==> src/rtl/ifetch_queue.sv <==
`default_nettype none
// ============================================================================
// Module      : ifetch_queue
// Description : Issues PC-register fetch addresses to instruction memory and
//               queues returned instructions with their PC for decode.
//               Define IFQ_BYPASS_EN to forward an ack straight to decode
//               when the queue is empty.
// Revision    : 1.0 - initial release
// ============================================================================
module ifetch_queue #(
    parameter int DEPTH = 4,
    parameter int PTR_W = 2
) (
    input  logic        pc_clk,
    input  logic        rst,
    input  logic [31:0] pc_in,
    input  logic        pc_valid,
    output logic        pc_ready,
    output logic        imem_req,
    output logic [31:0] imem_addr,
    input  logic        imem_ack,
    input  logic [31:0] imem_rdata,
    input  logic        flush,
    output logic        id_valid,
    input  logic        id_ready,
    output logic [31:0] id_inst,
    output logic [31:0] id_pc
);

    localparam logic [PTR_W:0] c_DEPTH = (PTR_W + 1)'(DEPTH);

    typedef enum logic [1:0] {
        ST_IDLE  = 2'd0,
        ST_WAIT  = 2'd1,
        ST_DRAIN = 2'd2
    } state_t;

    state_t           r_state;
    logic [31:0]      r_req_pc;
    logic [PTR_W-1:0] r_wr_ptr;
    logic [PTR_W-1:0] r_rd_ptr;
    logic [PTR_W:0]   r_count;
    logic [31:0]      r_inst_mem [DEPTH];
    logic [31:0]      r_pc_mem   [DEPTH];

    logic w_accept;
    logic w_ack_live;
    logic w_bypass;
    logic w_push;
    logic w_pop;
    logic w_fifo_nonempty;

    assign w_fifo_nonempty = (r_count != '0);
    assign pc_ready        = (r_state == ST_IDLE) && (r_count < c_DEPTH) && !flush;
    assign w_accept        = pc_valid && pc_ready;
    assign w_ack_live      = (r_state == ST_WAIT) && imem_ack && !flush;

`ifdef IFQ_BYPASS_EN
    assign w_bypass = !w_fifo_nonempty && w_ack_live;
`else
    assign w_bypass = 1'b0;
`endif

    // A bypassed response consumed by decode in the ack cycle is never stored
    assign w_push = w_ack_live && !(w_bypass && id_ready);
    assign w_pop  = w_fifo_nonempty && id_ready && !flush;

    assign id_valid = w_fifo_nonempty || w_bypass;

    always_comb begin
        id_inst = 32'd0;
        id_pc   = 32'd0;
        if (w_fifo_nonempty) begin
            id_inst = r_inst_mem[r_rd_ptr];
            id_pc   = r_pc_mem[r_rd_ptr];
        end else if (w_bypass) begin
            id_inst = imem_rdata;
            id_pc   = r_req_pc;
        end
    end

    always_ff @(posedge pc_clk or posedge rst) begin
        if (rst) begin
            r_state   <= ST_IDLE;
            imem_req  <= 1'b0;
            imem_addr <= 32'd0;
            r_req_pc  <= 32'd0;
        end else begin
            case (r_state)
                ST_IDLE: begin
                    if (w_accept) begin
                        imem_addr <= {pc_in[31:2], 2'b00};
                        imem_req  <= 1'b1;
                        r_req_pc  <= pc_in;
                        r_state   <= ST_WAIT;
                    end
                end
                ST_WAIT: begin
                    // Ack ends the request whether or not a flush drops its data
                    if (imem_ack) begin
                        imem_req <= 1'b0;
                        r_state  <= ST_IDLE;
                    end else if (flush) begin
                        r_state <= ST_DRAIN;
                    end
                end
                ST_DRAIN: begin
                    if (imem_ack) begin
                        imem_req <= 1'b0;
                        r_state  <= ST_IDLE;
                    end
                end
                default: begin
                    imem_req <= 1'b0;
                    r_state  <= ST_IDLE;
                end
            endcase
        end
    end

    always_ff @(posedge pc_clk or posedge rst) begin
        if (rst) begin
            r_wr_ptr <= '0;
            r_rd_ptr <= '0;
            r_count  <= '0;
        end else if (flush) begin
            r_wr_ptr <= '0;
            r_rd_ptr <= '0;
            r_count  <= '0;
        end else begin
            if (w_push) begin
                r_wr_ptr <= r_wr_ptr + 1'b1;
            end
            if (w_pop) begin
                r_rd_ptr <= r_rd_ptr + 1'b1;
            end
            case ({w_push, w_pop})
                2'b10:   r_count <= r_count + 1'b1;
                2'b01:   r_count <= r_count - 1'b1;
                default: r_count <= r_count;
            endcase
        end
    end

    // Storage needs no reset: entries are only visible while counted
    always_ff @(posedge pc_clk) begin
        if (w_push) begin
            r_inst_mem[r_wr_ptr] <= imem_rdata;
            r_pc_mem[r_wr_ptr]   <= r_req_pc;
        end
    end

endmodule
`default_nettype wire

==> config.mk <==
export PLATFORM = asap7
export DESIGN_NAME = ifetch_queue
export DESIGN_NICKNAME = d
export VERILOG_FILES = /design/src/rtl/ifetch_queue.sv
export SDC_FILE = /design/constraint.sdc
export NUM_CORES = 1
export LEC_CHECK = 0
export ABC_AREA = 1
export ABC_CLOCK_PERIOD_IN_PS = 250
export BUFFER_PORTS_ARGS = -buffer_cell BUFx2_ASAP7_75t_R
export CORE_AREA = 2.5 2.5 20.1 22
export CORNER = BC
export CTS_BUF_LIST = BUFx2_ASAP7_75t_R
export DETAILED_ROUTE_END_ITERATION = 8
export DIE_AREA = 0 0 22.6 24.5
export PLACE_DENSITY_LB_ADDON = 0.1
export SYNTH_ARGS = -nofsm -noshare
export SYNTH_HDL_FRONTEND = slang
export SYNTH_SLANG_ARGS = --single-unit
==> constraint.sdc <==
# times in ps, capacitances in fF
create_clock -name pc_clk -period 250 [get_ports pc_clk]
set_input_delay 25 -clock pc_clk [delete_from_list [all_inputs] [get_ports pc_clk]]
set_output_delay 25 -clock pc_clk [all_outputs]
set_load 2 [all_outputs]
Yosys cells after proc, flatten, opt, wreduce, memory -nomap -nowiden
Memory sizes are Yosys's and may differ from the RTL's. Index checks and enable logic that the tools add are counted.

Word-level logic and storage cells: 57. Input port bits: 70. Memories kept: 2. Flip-flop bits (word level): 72. Output and inout bits: 99. Memory bits (writable): 256.

Muxes and demuxes: 18. Order comparisons: 1. Eq/ne operators: 8. Add/sub/neg operators: 4. Reductions and logical operators: 17.

Memories: r_inst_mem (depth 4, width 32, read ports 1, clocked after memory_dff 0, wr ports 1, line 43) `logic [31:0] r_inst_mem [DEPTH];`; r_pc_mem (depth 4, width 32, read ports 1, clocked after memory_dff 0, wr ports 1, line 44) `logic [31:0] r_pc_mem [DEPTH];`.

Operators with widths (number): 32-bit 2-to-1 mux (2); 2-bit 2-to-1 mux (8); 1-bit logical AND (7); 2-bit one-hot mux with 3 select lines (1); 3-bit one-hot mux with 2 select lines (1); 3-bit nonzero test (2); 2-bit by 1-bit adder with 2-bit output, second input constant (2); 2-bit by 1-bit == test with 1-bit output, second input constant (2); 2-bit == test, second input constant (2); 1-bit 2-to-1 mux (4); 2-bit != test, second input constant (2); 2-bit AND reduction (2); 2-bit nonzero test (2); 3-bit by 1-bit adder with 3-bit output, second input constant (1); 3-bit less-than comparator, second input constant (1); 3-bit 2-to-1 mux (1); 3-bit != test, second input constant (1); 3-bit AND reduction (1); 3-bit by 1-bit subtractor with 3-bit output, second input constant (1); 2-bit logical NOT (1); 2-bit by 1-bit != test with 1-bit output, second input constant (1); 1-bit one-hot mux with 2 select lines (1); 2-bit OR reduction (1); 1-bit logical NOT (1).

Longest topological paths before layout
Gate-level depths: netlist of run 1.

Word-level depth: 6. Mapped depth: 11. Gate-level depth less buffers: 10.

Least setup slack after synthesis of run 1
OpenSTA, ideal clock, no wires.

Kind: register to register. From: register r_count[0]. To: register r_count[2]. Setup slack: 16.9 ps. Clock period less this slack: 233.1 ps. Required time: 234.8 ps. Cell stages (with the launch flop): 11. Arrival: 217.9 ps. Path buffers: 0. Path through: DFFASRHQNx1 NAND2x1 INVx1 AOI21x1 NAND2x1 FAx1 XOR2x2 INVx1 NOR3x1 NOR2x1 OAI21x1.

Word-level cells in the longest chain between the ends: 6. Elaborated cells between the ends (all ways): 10.

Ends and longest elaborated chain: from (decl) (line 42) `logic [PTR_W:0] r_count;`; from (signal assigned) (line 138) `2'b10: r_count <= r_count + 1'b1;`; from (signal assigned) (line 139) `2'b01: r_count <= r_count - 1'b1;`; from (signal assigned) (line 140) `default: r_count <= r_count;`; 3-bit nonzero test (line 53) `assign w_fifo_nonempty = (r_count != '0);`; 1-bit logical AND (2 in series) (line 66) `assign w_pop = w_fifo_nonempty && id_ready && !flush;`; 2-bit by 1-bit == test with 1-bit output or 2-bit == test (tied branches) (line 137) `case ({w_push, w_pop})`; 3-bit one-hot mux with 2 select lines (line 137); 3-bit 2-to-1 mux (line 126) `end else if (flush) begin`.

Several ways; a longest one is shown, not always the timed one. A chain may end at the register's enable or synchronous reset.

Final worst setup path of run 1
From: register r_state[1]. To: memory r_pc_mem[1][12].

Word-level cells in the longest chain between the ends: 5.

Ends and longest elaborated chain: from (decl) (line 38) `state_t r_state;`; from (signal assigned) (line 84) `r_state <= ST_IDLE;`; from (signal assigned) (line 95) `r_state <= ST_WAIT;`; from (signal assigned) (line 102) `r_state <= ST_IDLE;`; 2-bit by 1-bit == test with 1-bit output (line 56) `assign w_ack_live = (r_state == ST_WAIT) && imem_ack && !flush;`; 1-bit logical AND (2 in series) (line 56); 1-bit 2-to-1 mux (line 147) `if (w_push) begin`; 1-bit 2-to-1 mux (not written as such) (line 149) `r_pc_mem[r_wr_ptr] <= r_req_pc;`; to (decl) (line 44).

Every way passes these cells.

==> results of run 1 <==
## worst max-delay path, delay by kind of cell, from the launching register on
kind,cells,cell delay [ps]
buf+inv,2,36
simple gates,3,49
flops,1,53
compound gates,2,64
## registers in the layout (all words and copies together) (netlist names)
register	cells
r_rd_ptr	2
r_pc_mem	128
r_req_pc	32
r_state	2
r_wr_ptr	2
imem_req	1
r_count	3
r_inst_mem	128
## layout make-up
type,instances,area (sq um)
timing repair inverter,3,0.277
sequential,298,90.6
tap,142,4.14
fill,1707,89.6
timing repair buffer,517,44.2
tie,44,1.92
multi-input combinational,954,93.9
inverter,118,5.57
clock buffer,85,6.20
## report_power, final
| part | total [uW] | internal (uW) | switching, uW | leakage (uW) |
|---|---|---|---|---|
| Clock | 1080 | 438 | 646 | 0.00370 |
| Combinational | 4700 | 2400 | 2300 | 0.105 |
| Sequential | 3270 | 2810 | 462 | 0.0395 |
| Total | 9060 | 5650 | 3400 | 0.148 |
## timing repair
item | in CTS | in global routing
endpoints found under the setup margin | 65 | 135
gates cloned | 11 | 3
hold buffers | 271 | 22
hold endpoints to repair | 214 | 37
pin swaps | 33 | 42
setup buffers | 10 | 3
resized for setup | 107 | 18
## kinds of logic after synthesis
kind of cell               share of synthesized area, %
AOI/OAI and AO/OA                                  36.5
xor gates and xnor gates                         0.0785
and+or+nand+nor                                    9.07
other                                            0.0428
DFF                                                44.3
buffers and inverters                              9.87
adders and majority gates                        0.0999
## through the flow
step,setup slack [ps],util (%),std cells,area (sq um),total power [uW]
final,-80.1,73.4,2161,247,9060
after floorplan,16.9,-,1574,206,6490
after detailed placement,30.7,63.2,1756,213,7330
after CTS,-14.9,72.4,2133,243,8960
after global placement,33.9,63.2,1756,213,7310
after global routing,-56.9,73.4,2161,247,9370
## worst paths after layout
kind                                start           endpoint  slack (ps)  depth (start not counted)
setup / recovery               r_state[1]    r_pc_mem[1][12]         -80                          7
hold / removal             imem_rdata[12]  r_inst_mem[0][12]           6                          5
setup reg to reg               r_state[1]    r_pc_mem[1][12]         -80                          7
hold reg to reg              r_req_pc[13]    r_pc_mem[1][13]          36                          1
max in group asynchronous             rst       r_req_pc[29]         215                          5
min in group asynchronous             rst       r_req_pc[11]           8                          5
## cell usage in the layout, fill, tap and decap left out, types with 42 or more instances in the layout
master | Yosys | routed
BUFx2 | 103 | 480
OAI21x1 | 168 | 168
AOI21x1 | 67 | 67
DFFASRHQNx1 | 42 | 42
AO21x1 | 393 | 393
INVx1 | 100 | 97
BUFx3 | 22 | 84
TIEHIx1 | 1 | 42
DFFHQNx1 | 256 | 256
OA21x2 | 125 | 125
NAND2x1 | 161 | 158
## per-layer routing
layer  share of wire, %  vias to the layer above
M7                    0                        -
M6                    0                        0
M5                  3.2                        0
M4                   13                      160
M3                   50                     1057
M2                   34                     8371
M1                    -                     5973
==> key figures, run 1 <==
Global route
  – Total GRT Usage: 10.8%
  – M4 usage: 3.91%
  – Top Usage Layer GRT: M2
  – Global route overflow: 0
  – M2 Resource Use GR: 23.1%
  – First-pass GRT wire length: 7740 microns
  – Vias in the first global route: 14,661
  – GR Layer Usage M3: 22.8%
  – Largest net degree at the start of global routing: 117

Timing
  – Fmax: 3030 MHz
  – Period utilization: 132%
  – Hold slack: 6.06 ps
  – Worst Skew: 7.22 ps
  – Fin. max-slew vios: 43
  – Final WS setup: -80.1 ps
  – Min cycle time layout: 330 ps
  – Final Hold Viols: 0
  – Final setup violation count: 159
  – Slew of the pin with the lowest slew margin: 362 ps
  – Relative slew slack: -13.0%
  – Setup TNS: -6275 ps
  – RSZ-0062 raised after global routing: yes

Pwr
  – P_leak: 0.148 uW
  – Worst vdd ir: 15.7 mV
  – Pwr Density: 36,700 nW/um^2

Route
  – Drt initial violations: 276
  – M4 Wirelength: 668 microns
  – M2 WL: 1710 microns
  – Post-route ant nets: 0
  – Routed M3 length: 2510 microns
  – Drc violations: 0
  – 1st-pass router iterations: 4
  – WL per Instance: 2.34 microns
  – Wirelength, routed: 5060 microns
  – Vias: 15,561
  – Vias per inst: 7.20

Synth
  – Avg Inst Size Synth: 0.133 sq um
  – Syn. warnings: 1
  – Top FF cell, synth: DFFHQNx1
  – Post-Syn Instances: 1,532
  – Area fraction of the dominant cell type after synthesis: 36.5%
  – Count of different cell masters after synthesis: 28
  – Seq cells post-synth: 298
  – Synth area leaders: DFFHQNx1, AO21x1, OAI21x1
  – Ys async rst share: 14.1%
  – Post-synth top area cell: DFFHQNx1
  – Sequential area share after synthesis: 44.3%
  – Post-synth top cells: AO21x1, DFFHQNx1, OAI21x1, NAND2x1, OA21x2
  – Post-Syn Area: 204 sq um
  – Most common cell in the netlist: AO21x1

Floorplan
  – I/O Pins: 169
  – Die W: 22.6 microns
  – Rows: 71
  – Initial Util: 60.7%
  – Die height: 24.5 microns
  – Area of the die: 554 sq um
  – Core area: 336 sq um

Finish
  – N_diodes: 0
  – Post-synthesis to final-layout area growth: 20.8%
  – Nets: 2,057
  – Share of layout cells above drive strength 1: 38.1%

Setup path
  – Crit-path cells: INVx2 > NOR2x1 > NAND2x2 > NOR2x2 > BUFx24 > AO21x1 > OAI21x1
  – Critical Path Start Type: flip-flop
  – Slowest CP cell: AO21x1
  – CP Class: flip-flop to flip-flop
  – Critical Path RT: 307 ps
  – Critical path fanouts, max: 116
  – Delay of the slowest critical-path stage: 57 ps
  – Crit path DAT: 387 ps
  – CP endpoint kind: flip-flop

CTS
  – H-tree levels: 2
  – TritonCTS clock tree: built
  – Root buf cell: BUFx2
  – Worst skew pair latency: 73 ps
  – CTS Buffer Depth: 3
  – Clk sinks: 298
  – TritonCTS buffer count: 50
  – Clock slew at reported path FFs: 18 ps

Outcome
  – Failing checks: slew limit, setup timing
  – Status: complete, but fails checks

Place
  – Port Buffers: 166
  – GP Congestion: 0.545
  – Final HPWL DP: 2770 microns

Min path
  – Worst hold path class: primary input to flip-flop

Job
  – Max Cap Violations: 0
No activity file was read; power rests on OpenSTA's default activity.
==> inputs of run 2 (changes only) <==
--- a/config.mk
+++ b/config.mk
@@ -8,12 +8,14 @@
 export ABC_AREA = 1
 export ABC_CLOCK_PERIOD_IN_PS = 250
 export BUFFER_PORTS_ARGS = -buffer_cell BUFx2_ASAP7_75t_R
-export CORE_AREA = 2.5 2.5 20.1 22
+export CELL_PAD_IN_SITES_DETAIL_PLACEMENT = 1
+export CELL_PAD_IN_SITES_GLOBAL_PLACEMENT = 1
+export CORE_AREA = 2.5 2.5 22.1 24.3
 export CORNER = BC
 export CTS_BUF_LIST = BUFx2_ASAP7_75t_R
 export DETAILED_ROUTE_END_ITERATION = 8
-export DIE_AREA = 0 0 22.6 24.5
-export PLACE_DENSITY_LB_ADDON = 0.1
+export DIE_AREA = 0 0 24.6 26.8
+export PLACE_DENSITY = 0.91
 export SYNTH_ARGS = -nofsm -noshare
 export SYNTH_HDL_FRONTEND = slang
 export SYNTH_SLANG_ARGS = --single-unit
==> key figures, run 2 (synthesized netlist as in run 1, its figures left out) <==
Outcome
  – Status: complete, but fails checks
  – Failing checks: setup timing

Finish
  – Most common cell after layout, fill and taps aside: BUFx2
  – Post-synthesis to final-layout area growth: 26.1%
  – N_diodes: 0 (unchanged)
  – Share of layout cells above drive strength 1: 40.8% (+2.7 points)
  – Nets: 2,141 (+4.1%)
  – Top Registers: r_inst_mem (128), r_pc_mem (128), r_req_pc (32)
  – Post-route insts no fill: 2,267 (+4.9%)
  – Design area: 257 sq um (+4.3%)
  – Most frequent cells in the layout: BUFx2, AO21x1, DFFHQNx1

Setup path
  – Delay of the slowest critical-path stage: 45 ps (-12 ps)
  – Critical path fanouts, max: 8 (-93%)
  – CP endpoint kind: output port
  – Critical Path Start Type: flip-flop
  – Slowest CP cell: DFFASRHQNx1
  – Critical Path RT: 225 ps (-82 ps)
  – Crit-path cells: BUFx6f > BUFx6f > BUFx16f > AO21x1 > AO21x1 > AOI21x1 > BUFx3
  – Crit path DAT: 253 ps (-134 ps)
  – CP Class: flip-flop to output port

CTS
  – Clk sinks: 298 (unchanged)
  – H-tree levels: 2 (unchanged)
  – Clock slew at reported path FFs: 22 ps (+4 ps)
  – TritonCTS clock tree: built
  – Root buf cell: BUFx2
  – CTS Buffer Depth: 3 (unchanged)
  – TritonCTS buffer count: 50 (unchanged)
  – Worst skew pair latency: 79 ps (+6 ps)

Timing
  – Fmax: 3600 MHz (+19%)
  – Slew of the pin with the lowest slew margin: 124 ps (-237 ps)
  – Final Hold Viols: 0 (unchanged)
  – Setup TNS: -1382 ps (+4893 ps)
  – Min cycle time layout: 278 ps (-52.2 ps)
  – Fin. max-slew vios: 0 (-100%)
  – Final WS setup: -27.9 ps (+52.2 ps)
  – Worst Skew: 8.68 ps (+1.46 ps)
  – Period utilization: 111% (-21 points)
  – RSZ-0062 raised after global routing: yes
  – Final setup violation count: 66 (-58%)
  – Relative slew slack: 61.1% (+74 points)

Floorplan
  – Die height: 26.8 microns (+9.4%)
  – Initial Util: 48.4% (-12 points)
  – Rows: 80 (+13%)
  – Die W: 24.6 microns (+8.8%)
  – Core area: 422 sq um (+26%)
  – I/O Pins: 169 (unchanged)
  – Area of the die: 659 sq um (+19%)

Place
  – Post-DP Area: 216 sq um (+1.6%)
  – GP Congestion: 0.538 (-1.3%)
  – Port Buffers: 166 (unchanged)
  – Final HPWL DP: 3270 microns (+18%)
  – Placed cells: 1,789 (+1.9%)

Route
  – Wirelength, routed: 6720 microns (+33%)
  – Vias: 17,170 (+10%)
  – Drc violations: 0 (unchanged)
  – Post-route ant nets: 0 (unchanged)
  – Drt initial violations: 303 (+9.8%)
  – 1st-pass router iterations: 4 (unchanged)
  – WL per Instance: 2.96 microns (+27%)
  – Vias per inst: 7.57 (+5.2%)

Pwr
  – Pwr Density: 36,700 nW/um^2 (about the same)
  – Worst vdd ir: 10.7 mV (-32%)
  – P_leak: 0.162 uW (+9.5%)

Global route
  – Vias in the first global route: 16,647 (+14%)
  – Total GRT Usage: 11.4% (+0.61 points)
  – Global route overflow: 0 (unchanged)
  – Largest net degree at the start of global routing: 66 (-44%)
  – First-pass GRT wire length: 9630 microns (+24%)

Job
  – Max Cap Violations: 0 (unchanged)

Min path
  – Worst hold path class: primary input to flip-flop
-- run 2: changes by cell type in the layout (fill, tap and decap cells not counted), sizes merged --
| cell | delta |
|---|---|
| BUF | +74 |
| INV | +14 |
-- run 2: worst paths after layout --
| path | startpoint | endpoint | slack (ps) | cells past startpoint |
|---|---|---|---|---|
| setup reg to reg | r_state[1] | r_inst_mem[1][8] | -1 | 10 |
| max in group asynchronous | rst | r_req_pc[24] | 201 | 6 |
| setup / recovery | r_rd_ptr[0] | id_pc[29] | -28 | 7 |
| hold / removal | id_ready | r_count[2] | 10 | 8 |
| hold reg to reg | r_req_pc[2] | r_pc_mem[1][2] | 40 | 1 |
| min in group asynchronous | rst | r_req_pc[12] | 17 | 6 |
-- run 2: what timing repair did --
| action | in CTS | in global routing |
|---|---|---|
| setup endpoints to repair | 65 | 84 |
| hold endpoints to repair | 212 | 2 |
| hold buffers | 340 | 1 |
| pin swaps | 20 | 26 |
| setup buffers | 13 | 14 |
| gates cloned | 13 | 9 |
| resized for setup | 96 | 21 |
-- run 2: cell type report --
type | instances | area, sq um
Multi-Input combinational cell | 954 | 94.1
Clock inverter | 15 | 0.875
Sequential cell | 298 | 90.6
Inverter | 118 | 5.66
Clock buffer | 74 | 5.39
Timing Repair Buffer | 602 | 54.1
Timing Repair inverter | 2 | 0.175
Tap cell | 160 | 4.67
Fill cell | 3063 | 165
Tie cell | 44 | 1.92
-- run 2: where the power goes --
| group | total, uW | internal [uW] | switching, uW |
|---|---|---|---|
| clock | 1100 | 403 | 700 |
| combinational | 5030 | 2540 | 2490 |
| sequential | 3310 | 2810 | 505 |
-- run 2: worst max-delay path: cells and delay by family, from the launching register on --
| kind | cells | cell delay [ps] |
|---|---|---|
| compound gates | 3 | 45 |
| buf+inv | 4 | 76 |
| flops | 1 | 45 |
-- run 2: layer usage --
layer  up-vias  part of all wire, %  wire [microns]  track usage [%]
M6           0                    0               0                0
M5           0                  3.7             249             3.28
M7           -                    0               0                0
M3        1240                   54            3610             25.8
M4         212                   11             749             3.34
M2        9573                   31            2110             22.2
M1        6145                    -               -                -
-- run 2: through the flow --
stage | util [%] | total power [uW] | setup slack, ps | hold WS [ps]
after global placement | 51.1 | 7370 | 28.5 | 37.9
after detailed placement | 51.1 | 7440 | 24.9 | 38.5
after global routing | 61.0 | 9730 | -39.1 | 0.523
final | 61.0 | 9450 | -27.9 | 9.80
after floorplan | - | 6490 | 16.9 | 25.6
after CTS | 60.1 | 9160 | -25.0 | 0.793
==> inputs of run 3 (changes only) <==
--- a/config.mk
+++ b/config.mk
@@ -10,12 +10,12 @@
 export BUFFER_PORTS_ARGS = -buffer_cell BUFx2_ASAP7_75t_R
 export CELL_PAD_IN_SITES_DETAIL_PLACEMENT = 1
 export CELL_PAD_IN_SITES_GLOBAL_PLACEMENT = 1
-export CORE_AREA = 2.5 2.5 22.1 24.3
+export CORE_AREA = 2.5 2.5 24.2 26.6
 export CORNER = BC
 export CTS_BUF_LIST = BUFx2_ASAP7_75t_R
 export DETAILED_ROUTE_END_ITERATION = 8
-export DIE_AREA = 0 0 24.6 26.8
-export PLACE_DENSITY = 0.91
+export DIE_AREA = 0 0 26.7 29.1
+export PLACE_DENSITY = 0.79
 export SYNTH_ARGS = -nofsm -noshare
 export SYNTH_HDL_FRONTEND = slang
 export SYNTH_SLANG_ARGS = --single-unit
==> key figures, run 3 (synthesized netlist as in run 1, its figures left out) <==
Finish
  – Top Registers: r_inst_mem (128), r_pc_mem (128), r_req_pc (32)
  – Most common cell after layout, fill and taps aside: BUFx2
  – Nets: 2,130 (-0.51%)
  – Share of layout cells above drive strength 1: 40.4% (-0.41 points)
  – Post-synthesis to final-layout area growth: 24.7%
  – Fill cell count: 3,455 (+13%)
  – N_diodes: 0 (unchanged)
  – Most frequent cells in the layout: BUFx2, AO21x1, DFFHQNx1

Timing
  – Hold slack: 9.64 ps (-0.168 ps)
  – Setup TNS: -1381 ps (+1.37 ps)
  – Min cycle time layout: 278 ps (+0.0504 ps)
  – Final setup violation count: 85 (+29%)
  – RSZ-0062 raised after global routing: yes
  – Fin. max-slew vios: 0 (unchanged)
  – Final WS setup: -28.0 ps (-0.0504 ps)
  – Final Hold Viols: 0 (unchanged)
  – Fmax: 3600 MHz (about the same)
  – Period utilization: 111% (about the same)
  – Slew of the pin with the lowest slew margin: 169 ps (+44.1 ps)
  – Worst Skew: 8.35 ps (-0.337 ps)
  – Relative slew slack: 47.3% (-14 points)

CTS
  – H-tree levels: 2 (unchanged)
  – Worst skew pair latency: 79 ps (about the same)
  – CTS Buffer Depth: 3 (unchanged)
  – TritonCTS buffer count: 52 (+4.0%)
  – TritonCTS clock tree: built
  – Clock slew at reported path FFs: 21 ps (about the same)
  – Root buf cell: BUFx2
  – Clk sinks: 298 (unchanged)

Global route
  – First-pass GRT wire length: 8860 microns (-8.0%)
  – Global route overflow: 0 (unchanged)
  – Vias in the first global route: 15,863 (-4.7%)
  – Total GRT Usage: 8.87% (-2.5 points)
  – Largest net degree at the start of global routing: 129 (+95%)

Setup path
  – Critical Path RT: 225 ps (about the same)
  – CP Class: flip-flop to output port
  – Critical path fanouts, max: 26 (+18)
  – Worst R2R Setup Slack: -2 ps (about the same)
  – Crit path DAT: 253 ps (about the same)
  – Reg2Reg Depth: 6 (-4)
  – Critical Path Start Type: flip-flop
  – Reg2Reg Launch Point: r_state[0]
  – CP endpoint kind: output port
  – Reg-to-Reg End: r_pc_mem[1][21]
  – Crit path to: id_inst[0]
  – CP Launch Point: r_rd_ptr[1]

Floorplan
  – Initial Util: 39.7% (-8.7 points)
  – Core area: 514 sq um (+22%)
  – I/O Pins: 169 (unchanged)
  – Area of the die: 777 sq um (+18%)
  – Die height: 29.1 microns (+8.6%)
  – Die W: 26.7 microns (+8.5%)
  – Rows: 88 (+10%)

Min path
  – Worst hold path class: primary input to async pin

Pwr
  – P_leak: 0.155 uW (-4.4%)
  – Pwr Density: 36,400 nW/um^2 (-0.80%)
  – Worst vdd ir: 13.6 mV (+27%)

Place
  – GP Congestion: 0.526 (-2.1%)
  – Final HPWL DP: 3280 microns (+0.26%)
  – Port Buffers: 166 (unchanged)
  – Pre-CTS setup slack: 27.6 ps (+2.71 ps)

Route
  – Drc violations: 0 (unchanged)
  – Wirelength, routed: 5950 microns (-11%)
  – Drt initial violations: 278 (-8.3%)
  – WL per Instance: 2.61 microns (-12%)
  – Vias: 16,160 (-5.9%)
  – Post-route ant nets: 0 (unchanged)
  – Vias per inst: 7.10 (-6.3%)
  – 1st-pass router iterations: 4 (unchanged)

Outcome
  – Status: complete, but fails checks
  – Failing checks: setup timing

Job
  – Max Cap Violations: 0 (unchanged)
## run 3: changes by cell type in the layout (fill, tap and decap cells not counted), sizes merged
cell and change:
BUF -13, INV +7
## run 3: power breakdown
| group | internal, uW | leakage (uW) | switching, uW | total, uW |
|---|---|---|---|---|
| combinational | 2480 | 0.111 | 2400 | 4870 |
| clock | 403 | 0.00388 | 710 | 1110 |
| sequential | 2810 | 0.0395 | 477 | 3290 |
| total | 5690 | 0.155 | 3580 | 9270 |
## run 3: repair_timing
item,CTS,global route
resized for setup,75,46
endpoints found under the setup margin,65,116
cloned,6,6
setup buffers,11,8
hold buffers,343,1
pin swaps,36,37
endpoints found under the hold margin,187,1
## run 3: per-stage QoR
step	instance area, sq um	total power (uW)	utilization, %	std cells
final	255	9270	49.5	2277
after CTS	252	9100	48.9	2263
after global placement	216	7380	42.0	1807
after floorplan	206	6490	-	1574
after global routing	255	9620	49.5	2277
after detailed placement	216	7430	42.0	1807
## run 3: critical path: stages (launching register included)
cell and delay [ps]:
DFFASRHQNx1 45, BUFx6f 18, INVx6 9, BUFx12f 16, AO21x1 23, AO21x1 17
AOI21x1 10, BUFx3 17
## run 3: worst min path at each step
stage / from / to / slack [ps]
after global routing: imem_rdata[22] / r_inst_mem[2][22] / 0.6
after CTS: id_ready / r_rd_ptr[0] / 0.8
final: rst / r_req_pc[12] / 10
after detailed placement: pc_in[4] / r_req_pc[4] / 38
after global placement: pc_in[15] / r_req_pc[15] / 38
after floorplan: pc_in[21] / r_req_pc[21] / 26
## run 3: layout make-up
class	count	area, sq um	share of cell area, %
clock buffers	72	5.25	2.06
clock inverters	24	1.37	0.538
inverters	118	5.69	2.23
multi-input cells	954	94.0	36.9
flip-flops and latches	298	90.6	35.6
well taps	176	5.13	2.02
tie cells	44	1.92	0.756
repair buffers	591	50.7	19.9
## run 3: metal layers
layer | up-vias | GRT usage, % | wire (microns)
M1 | 6128 | - | -
M2 | 9025 | 18.6 | 2110
M3 | 826 | 19.4 | 3080
M4 | 179 | 2.65 | 558
M5 | 2 | 2.13 | 198
M6 | 0 | 0 | 0
M7 | - | 0 | 0
